## src/rtl/eb_pkg.sv

```systemverilog
`default_nettype none
// ============================================================================
// Module      : eb_pkg
// Description : Shared definitions for the RX elastic buffer (read and write
//               side controllers): SKP ordered-set symbol, read FSM state
//               encoding and Gray/binary pointer conversion helpers.
// Revision    : 1.0 - initial release
// ============================================================================
package eb_pkg;

    // K28.0, the SKP symbol that may be duplicated or dropped.
    localparam logic [7:0] SKP_SYM = 8'h1C;

    typedef enum logic [0:0] {
        FILL = 1'b0,
        RUN  = 1'b1
    } eb_state_e;

    // The conversions operate on a 32-bit zero-extended pointer, so they serve
    // any PTR_WIDTH up to 32; callers cast the result back to PTR_WIDTH.
    function automatic logic [31:0] bin2gray(input logic [31:0] b);
        return b ^ (b >> 1);
    endfunction

    // Each binary bit is the XOR of all Gray bits at or above it.
    function automatic logic [31:0] gray2bin(input logic [31:0] g);
        logic [31:0] b;
        b = g;
        for (int i = 1; i < 32; i++) begin
            b = b ^ (g >> i);
        end
        return b;
    endfunction

endpackage : eb_pkg
`default_nettype wire

```

## src/rtl/eb_rd_ptr.sv

```systemverilog
`default_nettype none
// ============================================================================
// Module      : eb_rd_ptr
// Description : Read pointer register pair. Holds the binary read pointer and
//               its registered Gray copy, updated together so the Gray output
//               never glitches into the write clock domain.
// Ports       : clk, rst        - clock, async active-high reset
//               inc_i           - advance pointer by one (wraps)
//               load_i          - load load_val_i (has priority over inc_i)
//               load_val_i      - binary value to load
//               rd_bin_o        - binary read pointer (registered)
//               rd_ptr_gray_o   - Gray read pointer (registered)
// Revision    : 1.0 - initial release
// ============================================================================
module eb_rd_ptr #(
    parameter int PTR_WIDTH = 4
) (
    input  logic                 clk,
    input  logic                 rst,
    input  logic                 inc_i,
    input  logic                 load_i,
    input  logic [PTR_WIDTH-1:0] load_val_i,
    output logic [PTR_WIDTH-1:0] rd_bin_o,
    output logic [PTR_WIDTH-1:0] rd_ptr_gray_o
);
    import eb_pkg::*;

    logic [PTR_WIDTH-1:0] rd_bin_q;
    logic [PTR_WIDTH-1:0] rd_bin_d;
    logic [PTR_WIDTH-1:0] rd_gray_q;

    always_comb begin
        rd_bin_d = rd_bin_q;
        if (load_i) begin
            rd_bin_d = load_val_i;
        end else if (inc_i) begin
            rd_bin_d = rd_bin_q + PTR_WIDTH'(1);
        end
    end

    // Gray copy is computed from the next binary value so both registers
    // always describe the same pointer.
    always_ff @(posedge clk or posedge rst) begin
        if (rst) begin
            rd_bin_q  <= '0;
            rd_gray_q <= '0;
        end else begin
            rd_bin_q  <= rd_bin_d;
            rd_gray_q <= PTR_WIDTH'(bin2gray(32'(rd_bin_d)));
        end
    end

    assign rd_bin_o      = rd_bin_q;
    assign rd_ptr_gray_o = rd_gray_q;

endmodule : eb_rd_ptr
`default_nettype wire

```

## src/rtl/eb_rd_ctrl.sv

```systemverilog
`default_nettype none
// ============================================================================
// Module      : eb_rd_ctrl
// Description : Read-side controller of the RX elastic buffer (core clock).
//               Waits for START_LVL entries, then streams symbols out of the
//               buffer RAM, duplicating a SKP when the fill is low and
//               dropping one when it is high. Recovers from underflow (wait
//               for refill) and overflow (flush to the write pointer).
// Ports       : clk, rst          - clock, async active-high reset
//               wr_ptr_gray_sync  - write pointer, Gray, synchronized here
//               rd_data, rd_is_k  - RAM read data at rd_addr (comb. read)
//               rd_addr           - RAM read address
//               rd_ptr_gray       - registered Gray read pointer
//               out_data/out_k    - output symbol and K flag
//               out_valid         - output qualifier
//               fill_level        - registered fill
//               skp_added/skp_removed/underflow/overflow - event pulses
// Revision    : 1.0 - initial release
// ============================================================================
module eb_rd_ctrl #(
    parameter int PTR_WIDTH  = 4,
    parameter int DATA_WIDTH = 8,
    parameter int LOW_WM     = 2,
    parameter int HIGH_WM    = 6,
    parameter int START_LVL  = 4
) (
    input  logic                  clk,
    input  logic                  rst,
    input  logic [PTR_WIDTH-1:0]  wr_ptr_gray_sync,
    input  logic [DATA_WIDTH-1:0] rd_data,
    input  logic                  rd_is_k,
    output logic [PTR_WIDTH-2:0]  rd_addr,
    output logic [PTR_WIDTH-1:0]  rd_ptr_gray,
    output logic [DATA_WIDTH-1:0] out_data,
    output logic                  out_k,
    output logic                  out_valid,
    output logic [PTR_WIDTH-1:0]  fill_level,
    output logic                  skp_added,
    output logic                  skp_removed,
    output logic                  underflow,
    output logic                  overflow
);
    import eb_pkg::*;

    localparam int                   DEPTH   = 2 ** (PTR_WIDTH - 1);
    localparam logic [PTR_WIDTH-1:0] DEPTH_V = PTR_WIDTH'(DEPTH);
    localparam logic [PTR_WIDTH-1:0] START_V = PTR_WIDTH'(START_LVL);
    localparam logic [PTR_WIDTH-1:0] LOW_V   = PTR_WIDTH'(LOW_WM);
    localparam logic [PTR_WIDTH-1:0] HIGH_V  = PTR_WIDTH'(HIGH_WM);

    eb_state_e             state_q, state_d;
    logic [DATA_WIDTH-1:0] out_data_q, out_data_d;
    logic                  out_k_q, out_k_d;
    logic                  out_valid_q, out_valid_d;
    logic [PTR_WIDTH-1:0]  fill_level_q;
    logic                  skp_added_q, skp_added_d;
    logic                  skp_removed_q, skp_removed_d;
    logic                  underflow_q, underflow_d;
    logic                  overflow_q, overflow_d;
    logic                  ins_done_q, ins_done_d;
    logic                  rem_done_q, rem_done_d;

    logic [PTR_WIDTH-1:0]  wr_bin;
    logic [PTR_WIDTH-1:0]  rd_bin;
    logic [PTR_WIDTH-1:0]  fill;
    logic                  is_skp;
    logic                  ptr_inc;
    logic                  ptr_load;

    eb_rd_ptr #(
        .PTR_WIDTH (PTR_WIDTH)
    ) u_rd_ptr (
        .clk           (clk),
        .rst           (rst),
        .inc_i         (ptr_inc),
        .load_i        (ptr_load),
        .load_val_i    (wr_bin),
        .rd_bin_o      (rd_bin),
        .rd_ptr_gray_o (rd_ptr_gray)
    );

    assign wr_bin  = PTR_WIDTH'(gray2bin(32'(wr_ptr_gray_sync)));
    // Modulo subtraction: values above DEPTH can only mean the writer lapped us.
    assign fill    = wr_bin - rd_bin;
    assign is_skp  = rd_is_k && (rd_data == DATA_WIDTH'(SKP_SYM));
    assign rd_addr = rd_bin[PTR_WIDTH-2:0];

    always_comb begin
        state_d       = state_q;
        ptr_inc       = 1'b0;
        ptr_load      = 1'b0;
        out_valid_d   = 1'b0;
        out_data_d    = '0;
        out_k_d       = 1'b0;
        skp_added_d   = 1'b0;
        skp_removed_d = 1'b0;
        underflow_d   = 1'b0;
        overflow_d    = 1'b0;
        ins_done_d    = ins_done_q;
        rem_done_d    = 1'b0;

        case (state_q)
            FILL: begin
                if ((fill >= START_V) && (fill <= DEPTH_V)) begin
                    state_d = RUN;
                end
            end
            RUN: begin
                if (fill > DEPTH_V) begin
                    overflow_d = 1'b1;
                    ptr_load   = 1'b1;
                    state_d    = FILL;
                end else if (fill == '0) begin
                    underflow_d = 1'b1;
                    state_d     = FILL;
                end else if (is_skp && (fill >= HIGH_V) && !rem_done_q) begin
                    // Checked before insertion so removal wins when the
                    // watermarks overlap.
                    ptr_inc       = 1'b1;
                    skp_removed_d = 1'b1;
                    rem_done_d    = 1'b1;
                end else if (is_skp && (fill <= LOW_V) && !ins_done_q) begin
                    out_valid_d = 1'b1;
                    out_data_d  = rd_data;
                    out_k_d     = rd_is_k;
                    skp_added_d = 1'b1;
                    ins_done_d  = 1'b1;
                end else begin
                    out_valid_d = 1'b1;
                    out_data_d  = rd_data;
                    out_k_d     = rd_is_k;
                    ptr_inc     = 1'b1;
                end
            end
            default: begin
                state_d = FILL;
            end
        endcase

        // A new head symbol may be duplicated again.
        if (ptr_inc || ptr_load) begin
            ins_done_d = 1'b0;
        end
    end

    always_ff @(posedge clk or posedge rst) begin
        if (rst) begin
            state_q       <= FILL;
            out_data_q    <= '0;
            out_k_q       <= 1'b0;
            out_valid_q   <= 1'b0;
            fill_level_q  <= '0;
            skp_added_q   <= 1'b0;
            skp_removed_q <= 1'b0;
            underflow_q   <= 1'b0;
            overflow_q    <= 1'b0;
            ins_done_q    <= 1'b0;
            rem_done_q    <= 1'b0;
        end else begin
            state_q       <= state_d;
            out_data_q    <= out_data_d;
            out_k_q       <= out_k_d;
            out_valid_q   <= out_valid_d;
            fill_level_q  <= fill;
            skp_added_q   <= skp_added_d;
            skp_removed_q <= skp_removed_d;
            underflow_q   <= underflow_d;
            overflow_q    <= overflow_d;
            ins_done_q    <= ins_done_d;
            rem_done_q    <= rem_done_d;
        end
    end

    assign out_data    = out_data_q;
    assign out_k       = out_k_q;
    assign out_valid   = out_valid_q;
    assign fill_level  = fill_level_q;
    assign skp_added   = skp_added_q;
    assign skp_removed = skp_removed_q;
    assign underflow   = underflow_q;
    assign overflow    = overflow_q;

endmodule : eb_rd_ctrl
`default_nettype wire

```

## config.mk

```make
export PLATFORM = ihp-sg13g2
export DESIGN_NAME = eb_rd_ctrl
export DESIGN_NICKNAME = d
export VERILOG_FILES = /design/src/rtl/eb_pkg.sv /design/src/rtl/eb_rd_ptr.sv /design/src/rtl/eb_rd_ctrl.sv
export SDC_FILE = /design/constraint.sdc
export NUM_CORES = 1
export LEC_CHECK = 0
export BUFFER_PORTS_ARGS = -buffer_cell sg13g2_buf_2
export CORE_MARGIN = 35
export CORE_UTILIZATION = 54
export CTS_CLUSTER_SIZE = 6
export DETAILED_ROUTE_END_ITERATION = 6
export GPL_ROUTABILITY_DRIVEN = 0
export PLACE_DENSITY_LB_ADDON = 0.15
export SYNTH_ARGS = -nofsm -noshare
export SYNTH_HDL_FRONTEND = slang
export SYNTH_SLANG_ARGS = --single-unit
```

## constraint.sdc

```tcl
create_clock -name clk -period 2.3 [get_ports clk]
set_input_delay 0.345 -clock clk [delete_from_list [all_inputs] [get_ports clk]]
set_output_delay 0.345 -clock clk [all_outputs]
set_load 0.005 [all_outputs]
```

## ihp-sg13g2_excerpts/config.mk

```make
# Excerpt of ihp-sg13g2/config.mk
# The design's config.mk overrides what is set with ?=.
export DONT_USE_CELLS += \
sg13g2_lgcp_1 \
sg13g2_sighold \
sg13g2_slgcp_1 \
sg13g2_dfrbp_2
export CORE_MARGIN ?= 17.5
export PLACE_DENSITY ?= 0.65
export MIN_ROUTING_LAYER    ?= Metal2
export MAX_ROUTING_LAYER    ?= Metal5
```

## ihp-sg13g2_excerpts/tech.lef

```lef
# Excerpt of ihp-sg13g2/lef/sg13g2_tech.lef
LAYER Metal2
  TYPE ROUTING ;
  DIRECTION VERTICAL ;
  PITCH 0.48 ;
  WIDTH 0.20 ;
END Metal2
LAYER Metal3
  TYPE ROUTING ;
  DIRECTION HORIZONTAL ;
  PITCH 0.42 ;
  WIDTH 0.20 ;
END Metal3
LAYER Metal4
  TYPE ROUTING ;
  DIRECTION VERTICAL ;
  PITCH 0.48 ;
  WIDTH 0.20 ;
END Metal4
LAYER Metal5
  TYPE ROUTING ;
  DIRECTION HORIZONTAL ;
  PITCH 0.42 ;
  WIDTH 0.20 ;
END Metal5
# Excerpt of ihp-sg13g2/lef/sg13g2_stdcell.lef
SITE CoreSite
  CLASS CORE ;
  SIZE 0.48 BY 3.78 ;
END CoreSite
```

## ihp-sg13g2_excerpts/setRC.tcl

```tcl
# Excerpt of ihp-sg13g2/setRC.tcl
# Resistance in kohm and capacitance in pF, per um of wire. Final timing uses extracted values instead.
set_layer_rc -layer Metal2 -resistance 2.53519E-03 -capacitance 1.69121E-04
set_layer_rc -layer Metal3 -resistance 1.54329E-03 -capacitance 1.82832E-04
set_layer_rc -layer Metal4 -resistance 6.31424E-04 -capacitance 1.66454E-04
set_layer_rc -layer Metal5 -resistance 6.84051E-04 -capacitance 8.57431E-05
set_wire_rc -signal -resistance 2.07259E-03 -capacitance 1.73072E-04
set_wire_rc -clock -resistance 2.48603E-03 -capacitance 1.44812E-04
```

## ihp-sg13g2_excerpts/cells.lib

```liberty
/* Parts of the Liberty data used for synthesis and timing (excerpt, values as in the source). It
   holds, for a selection of cell families, the type with the most total area after synthesis (run
   1). It also covers part of the worst setup path after synthesis (run 1). Delay tables are given
   for some arcs of that path, cut to the rows and columns near its slews and loads. Of an arc's
   conditions, only those that set its delay on the path are kept. Other cells, attributes and
   tables are omitted. */
/* ihp-sg13g2/lib/sg13g2_stdcell_typ_1p20V_25C.lib */
library (sg13g2_stdcell_typ_1p20V_25C) {
  delay_model : table_lookup;
  capacitive_load_unit (1,pf);
  leakage_power_unit : "1pW";
  time_unit : "1ns";
  voltage_unit : "1V";
  nom_temperature : 25;
  nom_voltage : 1.2;
  operating_conditions (sg13g2_stdcell_typ_1p20V_25C) {
    process : 1;
    temperature : 25;
    voltage : 1.2;
  }
  lu_table_template (TIMING_DELAY_7x7ds1) {
    variable_1 : input_net_transition;
    variable_2 : total_output_net_capacitance;
  }
  cell (sg13g2_and2_1) {
    area : 9.072;
    cell_leakage_power : 137.61;
    pin (X) {
      direction : "output";
      function : "(A*B)";
    }
    pin (A) {
      direction : "input";
      capacitance : 0.00254256;
    }
    pin (B) {
      direction : "input";
      capacitance : 0.00253612;
    }
  }
  cell (sg13g2_and3_1) {
    area : 12.7008;
    pin (X) {
      direction : "output";
      function : "(A*B*C)";
      timing () {
        related_pin : "C";
        timing_sense : positive_unate;
        timing_type : combinational;
        cell_fall (TIMING_DELAY_7x7ds1) {
          index_1 ("0.0186, 0.0966");
          index_2 ("0.001, 0.0234");
          values ( \
            "0.0691248, 0.127808", \
            "0.107598, 0.167" \
          );
        }
      }
    }
    pin (A) {
      direction : "input";
      capacitance : 0.00253572;
    }
    pin (B) {
      direction : "input";
      capacitance : 0.00251441;
    }
    pin (C) {
      direction : "input";
      capacitance : 0.00252248;
    }
  }
  cell (sg13g2_and4_2) {
    area : 16.3296;
    pin (X) {
      direction : "output";
      function : "(A*B*C*D)";
      timing () {
        related_pin : "D";
        timing_sense : positive_unate;
        timing_type : combinational;
        cell_fall (TIMING_DELAY_7x7ds1) {
          index_1 ("0.174, 0.3294, 0.6408");
          index_2 ("0.001, 0.0468");
          values ( \
            "0.161638, 0.232133", \
            "0.209892, 0.284121", \
            "0.279374, 0.362001" \
          );
        }
      }
    }
    pin (A) {
      direction : "input";
      capacitance : 0.00237367;
    }
    pin (B) {
      direction : "input";
      capacitance : 0.00249258;
    }
    pin (C) {
      direction : "input";
      capacitance : 0.00249039;
    }
    pin (D) {
      direction : "input";
      capacitance : 0.0024971;
    }
  }
  cell (sg13g2_buf_16) {
    area : 45.36;
    pin (X) {
      direction : "output";
      function : "A";
      timing () {
        related_pin : "A";
        timing_sense : positive_unate;
        timing_type : combinational;
        cell_rise (TIMING_DELAY_7x7ds1) {
          index_1 ("0.0186, 0.0966");
          index_2 ("0.001, 0.3744");
          values ( \
            "0.0559696, 0.129942", \
            "0.09361, 0.168776" \
          );
        }
      }
    }
    pin (A) {
      direction : "input";
      capacitance : 0.0170499;
    }
  }
  cell (sg13g2_dfrbpq_1) {
    area : 48.9888;
    cell_leakage_power : 510.516;
    pin (Q) {
      direction : "output";
      function : "IQ";
    }
    pin (CLK) {
      direction : "input";
      capacitance : 0.00276968;
    }
    pin (D) {
      direction : "input";
      capacitance : 0.00141962;
    }
    pin (RESET_B) {
      direction : "input";
      capacitance : 0.00508666;
    }
    ff (IQ,IQN) {
      clear : "RESET_B'";
      clocked_on : "CLK";
      next_state : "D";
    }
  }
  cell (sg13g2_nand2_1) {
    area : 7.2576;
    cell_leakage_power : 81.2456;
    pin (Y) {
      direction : "output";
      function : "!(A*B)";
    }
    pin (A) {
      direction : "input";
      capacitance : 0.00288593;
    }
    pin (B) {
      direction : "input";
      capacitance : 0.00297812;
    }
  }
  cell (sg13g2_nand4_1) {
    area : 10.8864;
    pin (Y) {
      direction : "output";
      function : "!(A*B*C*D)";
      timing () {
        related_pin : "D";
        timing_sense : negative_unate;
        timing_type : combinational;
        cell_fall (TIMING_DELAY_7x7ds1) {
          index_1 ("0.0186, 0.0966");
          index_2 ("0.001, 0.0234, 0.039");
          values ( \
            "0.0829563, 0.26089, 0.383439", \
            "0.108794, 0.289985, 0.412895" \
          );
        }
      }
    }
    pin (A) {
      direction : "input";
      capacitance : 0.00287103;
    }
    pin (B) {
      direction : "input";
      capacitance : 0.00301034;
    }
    pin (C) {
      direction : "input";
      capacitance : 0.00302907;
    }
    pin (D) {
      direction : "input";
      capacitance : 0.00299934;
    }
  }
  cell (sg13g2_nor4_2) {
    area : 21.7728;
    pin (Y) {
      direction : "output";
      function : "!(A+B+C+D)";
      timing () {
        related_pin : "C";
        timing_sense : negative_unate;
        timing_type : combinational;
        cell_rise (TIMING_DELAY_7x7ds1) {
          index_1 ("0.0186, 0.0966, 0.174");
          index_2 ("0.001, 0.0468, 0.078");
          values ( \
            "0.0914896, 0.366506, 0.550948", \
            "0.115165, 0.392629, 0.577629", \
            "0.13108, 0.416917, 0.602156" \
          );
        }
      }
    }
    pin (A) {
      direction : "input";
      capacitance : 0.00575888;
    }
    pin (B) {
      direction : "input";
      capacitance : 0.00571716;
    }
    pin (C) {
      direction : "input";
      capacitance : 0.00567206;
    }
    pin (D) {
      direction : "input";
      capacitance : 0.00553397;
    }
  }
  cell (sg13g2_or3_1) {
    area : 12.7008;
    pin (X) {
      direction : "output";
      function : "(A+B+C)";
      timing () {
        related_pin : "B";
        timing_sense : positive_unate;
        timing_type : combinational;
        cell_fall (TIMING_DELAY_7x7ds1) {
          index_1 ("0.0186, 0.0966");
          index_2 ("0.001, 0.0234");
          values ( \
            "0.128107, 0.203094", \
            "0.156272, 0.231527" \
          );
        }
      }
    }
    pin (A) {
      direction : "input";
      capacitance : 0.00259423;
    }
    pin (B) {
      direction : "input";
      capacitance : 0.00252763;
    }
    pin (C) {
      direction : "input";
      capacitance : 0.00240308;
    }
  }
  cell (sg13g2_xnor2_1) {
    area : 14.5152;
    cell_leakage_power : 194.767;
    pin (Y) {
      direction : "output";
      function : "!(A^B)";
    }
    pin (A) {
      direction : "input";
      capacitance : 0.00562179;
    }
    pin (B) {
      direction : "input";
      capacitance : 0.00508831;
    }
  }
  cell (sg13g2_xor2_1) {
    area : 14.5152;
    pin (X) {
      direction : "output";
      function : "(A^B)";
      timing () {
        related_pin : "A";
        timing_sense : positive_unate;
        timing_type : combinational;
        when : "!B";
        cell_rise (TIMING_DELAY_7x7ds1) {
          index_1 ("0.0186, 0.0966");
          index_2 ("0.0234, 0.039, 0.0648");
          values ( \
            "0.20564, 0.296091, 0.445045", \
            "0.241829, 0.332504, 0.481608" \
          );
        }
      }
    }
    pin (A) {
      direction : "input";
      capacitance : 0.00574527;
    }
    pin (B) {
      direction : "input";
      capacitance : 0.00513561;
    }
  }
}
```

Yosys cells after proc, flatten, opt, wreduce, memory -nomap -nowiden
Index checks and enable logic that the tools add are counted.
W data, S select, Z words.
- output and inout bits: 25
- word-level logic and storage cells: 84
- register bits: 28
- input bits: 15
- add/sub/neg operators: 2
- bitwise logic cells: 5
- reduce and logical (&&, ||, !) cells: 13
- equal/unequal tests: 4
- $lt $le $gt $ge: 5
- multiplexer cells: 43
- operators by type and width (operator ; count):
    $mux W1 ; 36
    $mux W8 ; 4
    $eq A8 B5 Y1 const B ; 1
    $ge A4 B3 Y1 const B ; 2
    $mux W4 ; 2
    $xor A4 B3 Y4 ; 2
    $logic_and A1 B1 Y1 ; 6
    $ne A2 B1 Y1 const B ; 3
    $reduce_and A5 Y1 ; 1
    $add A4 B1 Y4 const B ; 1
    $gt A4 B4 Y1 const B ; 1
    $le A4 B2 Y1 const B ; 1
    $le A4 B4 Y1 const B ; 1
    $logic_not A4 Y1 ; 1
    $reduce_bool A2 Y1 ; 2
    $sub A4 B4 Y4 ; 1
    $xor A4 B1 Y4 ; 1
    $xor A4 B2 Y4 ; 1
    $logic_not A1 Y1 ; 2
    $pmux W1 S2 ; 1
    $logic_or A1 B1 Y1 ; 1
    $not A1 Y1 ; 1

Depth between registers and ports, before layout
Gate-level depths: netlist (run 1).
- depth after elaboration: 15
- gate-level depth with buffers: 12
- gate-level depth less buffers: 11

Hierarchy
A second synthesis (run 1) with hierarchy kept.
- cells, all modules: 165
- area total of the unflattened synthesis: 2697.9 sq um
- modules (own cells, without submodules) (module ; cells each ; instances ; seq. area each (sq um) ; area each (sq um)):
    eb_rd_ctrl ; 122 ; 1 ; 979.8 ; 1994.0
    eb_rd_ptr ; 43 ; 1 ; 342.9 ; 703.9

Worst setup path after synthesis (run 1)
Ideal clock, no wire load.
- kind: input-to-reg
- from: input port wr_ptr_gray_sync[3]
- to: register u_rd_ptr.rd_gray_q[2] (netlist: u_rd_ptr.rd_ptr_gray_o[2])
- data required time: 2182 ps
- buffers on the path: 1
- path slack: 452 ps
- cell stages on the path: 10
- data arrival time: 1730 ps
- setup time: 118 ps
- cells stage by stage: buf_16 xor2_1 xor2_1 xnor2_1 and3_1 nor4_2 nand4_1 and4_2 or3_1 nand3_1
- cells in the longest elaborated chain, start to end: 15
- elaborated cells between the ends (all ways): 22
- those cells by class: 1 x add/sub; 3 x order compare; 9 x mux; 4 x bitwise; 5 x reduce/logical
- RTL lines (item ; line ; source):
    start, declared ; eb_rd_ctrl.sv:29 ; input logic [PTR_WIDTH-1:0] wr_ptr_gray_sync,
    $xor A4 B3 Y4 ; eb_pkg.sv:30 ; b = b ^ (g >> i);
    $xor A4 B2 Y4 ; eb_pkg.sv:30 ;
    $xor A4 B1 Y4 (*) ; eb_pkg.sv:30 ;
    $sub A4 B4 Y4 ; eb_rd_ctrl.sv:84 ; assign fill = wr_bin - rd_bin;
    $le A4 B2 Y1 ; eb_rd_ctrl.sv:122 ; end else if (is_skp && (fill <= LOW_V) && !ins_done_q) begin
    $logic_and A1 B1 Y1 (2 in series) ; eb_rd_ctrl.sv:122 ;
    $mux W1 ; eb_rd_ctrl.sv:122 ;
    $mux W1 ; eb_rd_ctrl.sv:116 ; end else if (is_skp && (fill >= HIGH_V) && !rem_done_q) begin
    $mux W1 ; eb_rd_ctrl.sv:113 ; end else if (fill == '0) begin
    $mux W1 ; eb_rd_ctrl.sv:109 ; if (fill > DEPTH_V) begin
    $mux W1 ; eb_rd_ctrl.sv:102 ; case (state_q)
    $mux W4 ; eb_rd_ptr.sv:36 ; end else if (inc_i) begin
    $mux W4 (*) ; eb_rd_ptr.sv:34 ; if (load_i) begin
    $xor A4 B3 Y4 (*) ; eb_pkg.sv:22 ; return b ^ (b >> 1);
    end signal, assigned ; eb_rd_ptr.sv:49 ; rd_gray_q <= PTR_WIDTH'(bin2gray(32'(rd_bin_d)));
    end, declared ; eb_rd_ptr.sv:30 ; logic [PTR_WIDTH-1:0] rd_gray_q;
Mark *: on every way between the ends. The rest lies on a longest branch, timed or not.
A chain may end at the register's enable or synchronous reset.

Worst setup path in the final report (run 1)
- from: input port wr_ptr_gray_sync[2]
- to: register u_rd_ptr.rd_gray_q[2] (netlist: u_rd_ptr.rd_ptr_gray_o[2])
- cells in the longest elaborated chain, start to end: 15
- elaborated cells between the ends (all ways): 22
- those cells by class: 1 x add/sub; 3 x order compare; 9 x mux; 4 x bitwise; 5 x reduce/logical
- RTL lines (item ; line):
    $xor A4 B3 Y4 ; eb_pkg.sv:30
    $xor A4 B2 Y4 (*) ; eb_pkg.sv:30
    $xor A4 B1 Y4 (*) ; eb_pkg.sv:30
    $sub A4 B4 Y4 ; eb_rd_ctrl.sv:84
    $le A4 B2 Y1 ; eb_rd_ctrl.sv:122
    $logic_and A1 B1 Y1 (2 in series) ; eb_rd_ctrl.sv:122
    $mux W1 ; eb_rd_ctrl.sv:122
    $mux W1 ; eb_rd_ctrl.sv:116
    $mux W1 ; eb_rd_ctrl.sv:113
    $mux W1 ; eb_rd_ctrl.sv:109
    $mux W1 ; eb_rd_ctrl.sv:102
    $mux W4 ; eb_rd_ptr.sv:36
    $mux W4 (*) ; eb_rd_ptr.sv:34
    $xor A4 B3 Y4 (*) ; eb_pkg.sv:22
Marks and branches as above.

Use of the excerpt's cells after synthesis (run 1)
- instances and area (cell type ; count ; area of all instances (sq um)):
    dfrbpq_1 ; 27 ; 1322.7
    xnor2_1 ; 11 ; 159.7
    nand2_1 ; 19 ; 137.9
    and2_1 ; 15 ; 136.1
    nand4_1 ; 8 ; 87.1
    xor2_1 ; 5 ; 72.6
    buf_16 ; 1 ; 45.4
    or3_1 ; 3 ; 38.1
    and3_1 ; 2 ; 25.4
    nor4_2 ; 1 ; 21.8
    and4_2 ; 1 ; 16.3
    other types (21) ; 92 ; 865.3
    total ; 185 ; 2928.3

Slew, load and delay along the worst setup path after synthesis (run 1)
Ideal clock, no wire load.
- kind: input-to-reg
- arrival at the input port: 0.3450 ns
- arc by arc (cell type ; arc ; edges ; slew at the input (ns) ; load capacitance (pF) ; arc delay (ns)):
    buf_16 ; A->X ; rise->rise ; 0.0000 ; 0.0312 ; 0.0530
    xor2_1 ; A->X ; rise->rise ; 0.0209 ; 0.0240 ; 0.2104
    xor2_1 ; B->X ; rise->rise ; 0.2240 ; 0.0110 ; 0.1958
    xnor2_1 ; B->Y ; rise->fall ; 0.1272 ; 0.0053 ; 0.0952
    and3_1 ; C->X ; fall->fall ; 0.0542 ; 0.0056 ; 0.0989
    nor4_2 ; C->Y ; fall->rise ; 0.0308 ; 0.0031 ; 0.1079
    nand4_1 ; D->Y ; rise->fall ; 0.0908 ; 0.0174 ; 0.2392
    and4_2 ; D->X ; fall->fall ; 0.2228 ; 0.0164 ; 0.2009
    or3_1 ; B->X ; fall->fall ; 0.0480 ; 0.0029 ; 0.1450
    nand3_1 ; C->Y ; fall->rise ; 0.0341 ; 0.0014 ; 0.0386
- data arrival time: 1.7300 ns
- data required time: 2.1815 ns
- path slack: 0.4515 ns

==> results of run 1 <==
cells in the mapped netlist, types with 2 or more instances:
library cell	n	area [um2]
dfrbpq_1	27	1320
nand2_1	19	138
nor2_1	17	123
and2_1	15	136
o21ai_1	11	99.8
xnor2_1	11	160
inv_1	10	54.4
nand3_1	10	90.7
a21oi_1	8	72.6
nand4_1	8	87.1
nor2b_1	5	45.4
xor2_1	5	72.6
a22oi_1	4	43.4
buf_4	4	58.1
nand2b_1	4	36.3
nor3_1	4	36.3
or3_1	3	38.1
a221oi_1	2	29.0
and3_1	2	25.4
buf_2	2	18.1
buf_8	2	47.2
nor4_1	2	21.8
power breakdown:
group,switching (mW),total [mW],internal [mW]
clock,0.0913,0.173,0.0816
sequential,0.0637,0.968,0.904
combinational,0.477,0.846,0.369
total,0.632,1.99,1.35
per-layer routing:
layer | up-vias | part of all wire
Metal5 | - | 0
Metal4 | 0 | 0.072
Metal3 | 89 | 0.39
Metal2 | 677 | 0.54
Metal1 | 750 | -
critical path: stages:
cell and delay [ns]:
buf_2 0.09, xor2_1 0.24, xor2_1 0.23, xnor2_1 0.12
and3_1 0.11, nor4_2 0.12, nand4_1 0.29, and4_2 0.23
o21ai_1 0.12, nand3_1 0.10
worst max-delay path by stage:
stage                          from  depth (start not counted)  slack [ns]                         to
2_1_floorplan   wr_ptr_gray_sync[3]                         10        0.45  u_rd_ptr.rd_ptr_gray_o[2]
3_3_place_gp    wr_ptr_gray_sync[2]                         10        0.28  u_rd_ptr.rd_ptr_gray_o[2]
3_5_place_dp    wr_ptr_gray_sync[2]                         10        0.22  u_rd_ptr.rd_ptr_gray_o[2]
4_1_cts         wr_ptr_gray_sync[2]                         10        0.40  u_rd_ptr.rd_ptr_gray_o[2]
5_1_grt        u_rd_ptr.rd_bin_o[0]                         11        0.20       u_rd_ptr.rd_bin_o[3]
6_report        wr_ptr_gray_sync[2]                         10        0.36  u_rd_ptr.rd_ptr_gray_o[2]
logic make-up after synthesis:
group | count (synthesis)
simple gates | 94
buf+inv | 21
flops | 27
compound gates | 26
xor+xnor | 16
mux | 1
sequential cells by signal, indices dropped and copies added, names as in the netlist:
register / flops
out_data: 8
fill_level: 4
u_rd_ptr.rd_bin_o: 4
u_rd_ptr.rd_ptr_gray_o: 3
ins_done_q: 1
out_k: 1
out_valid: 1
overflow: 1
rem_done_q: 1
skp_added: 1
state_q: 1
underflow: 1
area by class of cell:
type	instances	area, um2	area share
multi-input combinational	137	1370	0.414
timing repair buffer	55	472	0.143
clock inverter	1	5.44	0.00165
inverter	11	61.7	0.0187
sequential	27	1320	0.401
clock buffer	5	72.6	0.0220
per-stage QoR:
stage               total power [mW]  area [um2]  utilization  hold WS (ns)  instances
finish                          1.99        3300        0.661         0.305        236
global route                    2.11        3300        0.661         0.296        236
CTS                             2.00        3300        0.661         0.298        236
detailed placement              1.83        3220        0.645         0.304        230
global placement                1.79        3220        0.645         0.302        230
floorplan                       1.56        2930            -         0.276        185
==> summary.md, run 1 <==
| Metric | Value |
|---|---|
| Outcome | `completed` |
| HP Class | `in2reg` |
| Pins over their fanout limit | `0` |
| PnR worst setup slack | `0.361 ns` |
| Share of cells above drive strength 1 | `0.212` |
| Die Wd | `between 100 and 150 um` |
| Port bufs | `39` |
| Max Clock Freq | `between 500 and 600 MHz` |
| Synthesized cell area | `between 2000 and 3000 um2` |
| CTS tree | `built` |
| Largest family of logic cells by synthesized area | `simple AND/OR/NAND/NOR gates` |
| Post-synthesis mux area share | `0.00620` |
| RR Endpoint | `u_rd_ptr.rd_bin_o[3]` |
| Crit-path max FO | `6` |
| Top Usage Layer GRT | `Metal2` |
| Net Count, Synth | `200` |
| Metal4 routed WL | `between 400 and 500 um` |
| CTS Buf Count | `5` |
| Worst IR Drop VDD | `around 4.6 mV` |
| CTS clk-pin slew, worst paths | `0.05 ns` |
| Hold Path Sink | `out_data[5]` |
| Die extent in y | `roughly 140 um` |
| Xor/xnor cell area share of the yosys netlist | `0.0793` |
| Starting Density | `0.586` |
| Clock Latency Late Sink | `around 0.19 ns` |
| DRT antenna net count | `0` |
| Max Root-Sink Buffers | `2` |
| Final wirelength | `6350 um` |
| CP startpoint kind | `input port` |
| R2R Path Start | `u_rd_ptr.rd_bin_o[0]` |
| P&R area growth vs syn | `12.8%` |
| Detailed Route Iter0 Violations | `roughly 120` |
| Setup TNS | `0 ns` |
| CTS HTree Levels | `2` |
| Max-Cap Viols | `0` |
| Residual DRC | `0` |
| Reg2reg path depth | `12` |
| Wire per inst | `between 20 and 30 um` |
| Total number of vias | `approximately 1500` |
| Num rows | `18` |
| Fillers | `between 200 and 300` |
| Commonest non-fill, non-tap cell in the layout | `buf_2` |
| Worst Skew | `~0.0030 ns` |
| Vias in the first global route | `1436` |
| First-pass GRT wire length | `~9500 um` |
| Core area | `around 5000 um2` |
| All-Layer GR Usage | `0.0414` |
| Metal2 Track Usage GR | `0.110` |
| Final setup violation count | `0` |
| Final hold violation count | `0` |
| PD cells | `601 nW/um2` |
| Metal3 WL post-DR | `2470 um` |
| Worst Tran Pin Value | `0.279 ns` |
| Grt Metal3 use | `0.0601` |
| Synthesis Warnings | `1` |
| Wl on Metal2 | `3430 um` |
| Simple-gate share of the synthesized area | `0.294` |
| Die ar. | `between 20000 and 25000 um2` |
| Count of cell types in the netlist | `32` |
| Root Buffer | `buf_4` |
| Cts hold-fix bufs | `0` |
| Number of gates resized after CTS | `0` |
| Mean Syn Cell Area | `15.8 um2` |
| Period utilization | `0.843` |
| Metal4 GRT Util | `0.000663` |
| Crit path time final | `1.94 ns` |
| # diodes | `0` |
| Post-synthesis compound-gate area fraction | `0.0879` |
| CTS sink count | `27` |
| Vias/cell | `6.42` |
| Hold depth | `2` |
| Synth Register Bits | `27` |
| Worst setup EP type | `register` |
| Relative slew slack | `0.889` |
| Arrival time worst endpoint | `~2.0 ns` |
| Main synth FF type | `dfrbpq_1` |
| Nets | `about 250` |
| Drt first pass iters | `4` |
| Hold Crit Start | `rd_data[5]` |
| Postcts setup bufs | `0` |
| Largest net degree at the start of global routing | `9` |
| Seq/Total Area, Yosys | `0.452` |
| Grt ovf | `0` |
| Detailed placer's ending HPWL | `between 5000 and 6000 um` |
| Max Slew Vio Count | `0` |
| Tap Count | `0` |
| Setup CP Type | `in2reg` |
| Initial antenna violation count | `0` |
| Unrepaired setup endpoints after global routing | `false` |
| Leakage | `around 120 nW` |
| Dpl ws | `0.220 ns` |
| Syn Inst Count | `185` |
| Number of I/O pins | `40` |
| FF-to-FF setup slack | `around 0.39 ns` |
| Most frequent cells in the layout | `buf_2 (40), dfrbpq_1 (27), nand2_1 (19)` |
| Crit path required time | `around 2.4 ns` |
No activity file was read; power rests on OpenSTA's default activity.
==> run 2: changes to the inputs <==
--- a/config.mk
+++ b/config.mk
@@ -6,8 +6,9 @@
 export NUM_CORES = 1
 export LEC_CHECK = 0
 export BUFFER_PORTS_ARGS = -buffer_cell sg13g2_buf_2
+export CORE_ASPECT_RATIO = 0.7
 export CORE_MARGIN = 35
-export CORE_UTILIZATION = 54
+export CORE_UTILIZATION = 49
 export CTS_CLUSTER_SIZE = 6
 export DETAILED_ROUTE_END_ITERATION = 6
 export GPL_ROUTABILITY_DRIVEN = 0
==> constraint.sdc (replaced) <==
create_clock -name clk -period 1.65 [get_ports clk]
set_input_delay 0.2475 -clock clk [delete_from_list [all_inputs] [get_ports clk]]
set_output_delay 0.2475 -clock clk [all_outputs]
set_load 0.005 [all_outputs]
==> run 2 against run 1 <==
The flow now finishes with violations (setup timing); routed wire length rose by 8.3%; cell area rose by 15%; clock skew rose by 0.0037 ns; via count rose by 5.6%; non-clock buffer count rose by 53; critical endpoint is now u_rd_ptr.rd_ptr_gray_o[0]; highest routed layer unchanged.
==> summary.md, run 2 (synthesis gave the netlist of run 1 again) <==
| Metric | Value |
|---|---|
| Detailed Route Iter0 Violations | `131 (+8.3%)` |
| Fillers | `295 (+16%)` |
| Violated checks | `setup timing` |
| Final instance area | `3790 um2 (+15%)` |
| Max Used Layer | `Metal4` |
| PD cells | `829 nW/um2 (+38%)` |
| Worst setup EP type | `register` |
| Switch Pwr | `992 uW (+57%)` |
| Combinational share of power | `0.497 (+0.071)` |
| Crit path required time | `1.72 ns (-0.64 ns)` |
| Pins over their fanout limit | `0 (unchanged)` |
| Crit path time final | `approximately 1.7 ns` |
| Switching Share | `0.316 (-0.00244)` |
| CTS sink count | `27 (unchanged)` |
| Vias/cell | `5.54 (-14%)` |
| Worst Skew | `0.00672 ns (+0.00369 ns)` |
| DRT antenna net count | `0 (unchanged)` |
| Metal3 WL post-DR | `3210 um (+30%)` |
| Metal4 routed WL | `88 um (-81%)` |
| Core area | `5570 um2 (+12%)` |
| Clock Latency Late Sink | `0.19 ns (about the same)` |
| Initial antenna violation count | `0 (unchanged)` |
| R2R Path Start | `u_rd_ptr.rd_bin_o[0]` |
| Number of I/O pins | `40 (unchanged)` |
| CP startpoint kind | `register` |
| Cell internal pwr | `2.15 mW (+59%)` |
| Num rows | `16 (-2)` |
| P&R area growth vs syn | `29.4%` |
| Max-Cap Viols | `0 (unchanged)` |
| Share of cells above drive strength 1 | `0.242 (+0.0304)` |
| Largest net degree at the start of global routing | `9 (unchanged)` |
| Period utilization | `1.00` |
| Final hold violation count | `0 (unchanged)` |
| # diodes | `0 (unchanged)` |
| Drt first pass iters | `4 (unchanged)` |
| Root Buffer | `buf_4` |
| Final setup violation count | `3 (+3)` |
| Hold Crit Start | `rd_is_k` |
| CTS Buf Count | `5 (unchanged)` |
| Starting Density | `0.525 (-0.0607)` |
| Crit path from | `u_rd_ptr.rd_bin_o[0]` |
| Crit-path max FO | `6 (unchanged)` |
| CTS clk-pin slew, worst paths | `0.05 ns (about the same)` |
| Wire per inst | `23.8 um (-12%)` |
| Clk pwr share | `0.078 (-0.009)` |
| Outcome | `complete, but fails checks` |
| Max reg flops | `8 (unchanged)` |
| Port bufs | `39 (unchanged)` |
| Worst IR Drop VDD | `6.57 mV (+42%)` |
| PnR worst setup slack | `-0.00481 ns (-0.366 ns)` |
| All-Layer GR Usage | `0.0410 (-0.000354)` |
| Tap Count | `0 (unchanged)` |
| Die ar. | `21900 um2 (+6.0%)` |
| Leakage | `132 nW (+7.6%)` |
| DP Area | `3550 um2 (+10%)` |
| Max Slew Vio Count | `0 (unchanged)` |
| Residual DRC | `0 (unchanged)` |
| Max Root-Sink Buffers | `2 (unchanged)` |
| Setup CP Type | `reg2reg` |
| Max Clock Freq | `slightly above 600 MHz` |
| Nets | `305 (+21%)` |
| Total number of vias | `1601 (+5.6%)` |
| Setup TNS | `-0.0122 ns (-0.0122 ns)` |
| Die Wd | `162 um (+13%)` |
| Wl on Metal2 | `3580 um (+4.3%)` |
| Arrival time worst endpoint | `1.72 ns (-0.28 ns)` |
| Most frequent cells in the layout | `buf_1 (59), buf_2 (45), dfrbpq_1 (25)` |
| CTS tree | `built` |
| Detailed placer's ending HPWL | `5710 um (+7.6%)` |
| HP Class | `in2reg` |
| Worst Tran Pin Value | `0.232 ns (-0.0467 ns)` |
| Final Power | `3.14 mW (+58%)` |
| Relative slew slack | `0.907 (+0.0186)` |
| Unrepaired setup endpoints after global routing | `true` |
| CTS HTree Levels | `2 (unchanged)` |
| Share of power burned in registers | `0.425 (-0.062)` |
| Grt ovf | `0 (unchanged)` |
| First-pass GRT wire length | `10100 um (+6.0%)` |
| Vias in the first global route | `1590 (+11%)` |
| Commonest non-fill, non-tap cell in the layout | `buf_1` |
| Final wirelength | `6880 um (+8.3%)` |
| Die extent in y | `135 um (-6.2%)` |
-- run 2: final timing paths --
path / slack [ns] / cells past startpoint / end
setup / recovery: -0.005 / 12 / u_rd_ptr.rd_ptr_gray_o[0]
max in group asynchronous: 0.86 / 4 / fill_level[2]
min in group asynchronous: 0.37 / 2 / rem_done_q
hold reg to reg: 0.32 / 2 / skp_added
hold / removal: 0.20 / 2 / out_k
setup reg to reg: -0.005 / 12 / u_rd_ptr.rd_ptr_gray_o[0]
-- run 2: metrics by stage --
stage | util | std cells | hold WS, ns | worst slack, ns
finish | 0.680 | 289 | 0.205 | -0.00481
global route | 0.680 | 289 | 0.186 | -0.135
CTS | 0.652 | 279 | 0.198 | 0.00449
detailed placement | 0.636 | 272 | 0.301 | -0.130
global placement | 0.636 | 272 | 0.303 | -0.101
floorplan | - | 185 | 0.276 | -0.0747
-- run 2: layout make-up --
class	count	area (um2)	area share
multi-input cells	137	1390	0.368
flip-flops and latches	27	1330	0.350
repair buffers	108	922	0.243
clock buffers	5	72.6	0.0192
inverters	11	68.9	0.0182
clock inverters	1	5.44	0.00144
-- run 2: critical path: stages (launching register included) --
cell and delay [ns]:
dfrbpq_2 0.22, nor2b_1 0.09, o21ai_1 0.15, nand2_2 0.09
a221oi_1 0.19, xnor2_1 0.14, inv_2 0.05, mux2_2 0.19
buf_1 0.09, buf_8 0.08, a21oi_1 0.08, xnor2_1 0.08
o21ai_1 0.09
-- run 2: power by group through the flow --
stage,Combinational (mW),Clock (mW),Sequential [mW]
2_1_floorplan,0.875,0,1.34
6_report,1.56,0.244,1.34
4_1_cts,1.40,0.249,1.34
3_5_place_dp,1.38,0,1.35
3_3_place_gp,1.34,0,1.34
5_1_grt,1.73,0.273,1.35
-- run 2: routing by layer --
layer / track usage / vias up
Metal5: 0 / -
Metal1: - / 859
Metal3: 0.0724 / 33
Metal4: 0 / 0
Metal2: 0.0940 / 709
-- run 2: repair_timing --
action,4_1_cts,5_1_grt
pin swaps,3,16
hold buffers,0,0
endpoints found under the setup margin,13,19
setup buffers,1,11
gates resized for setup,2,15
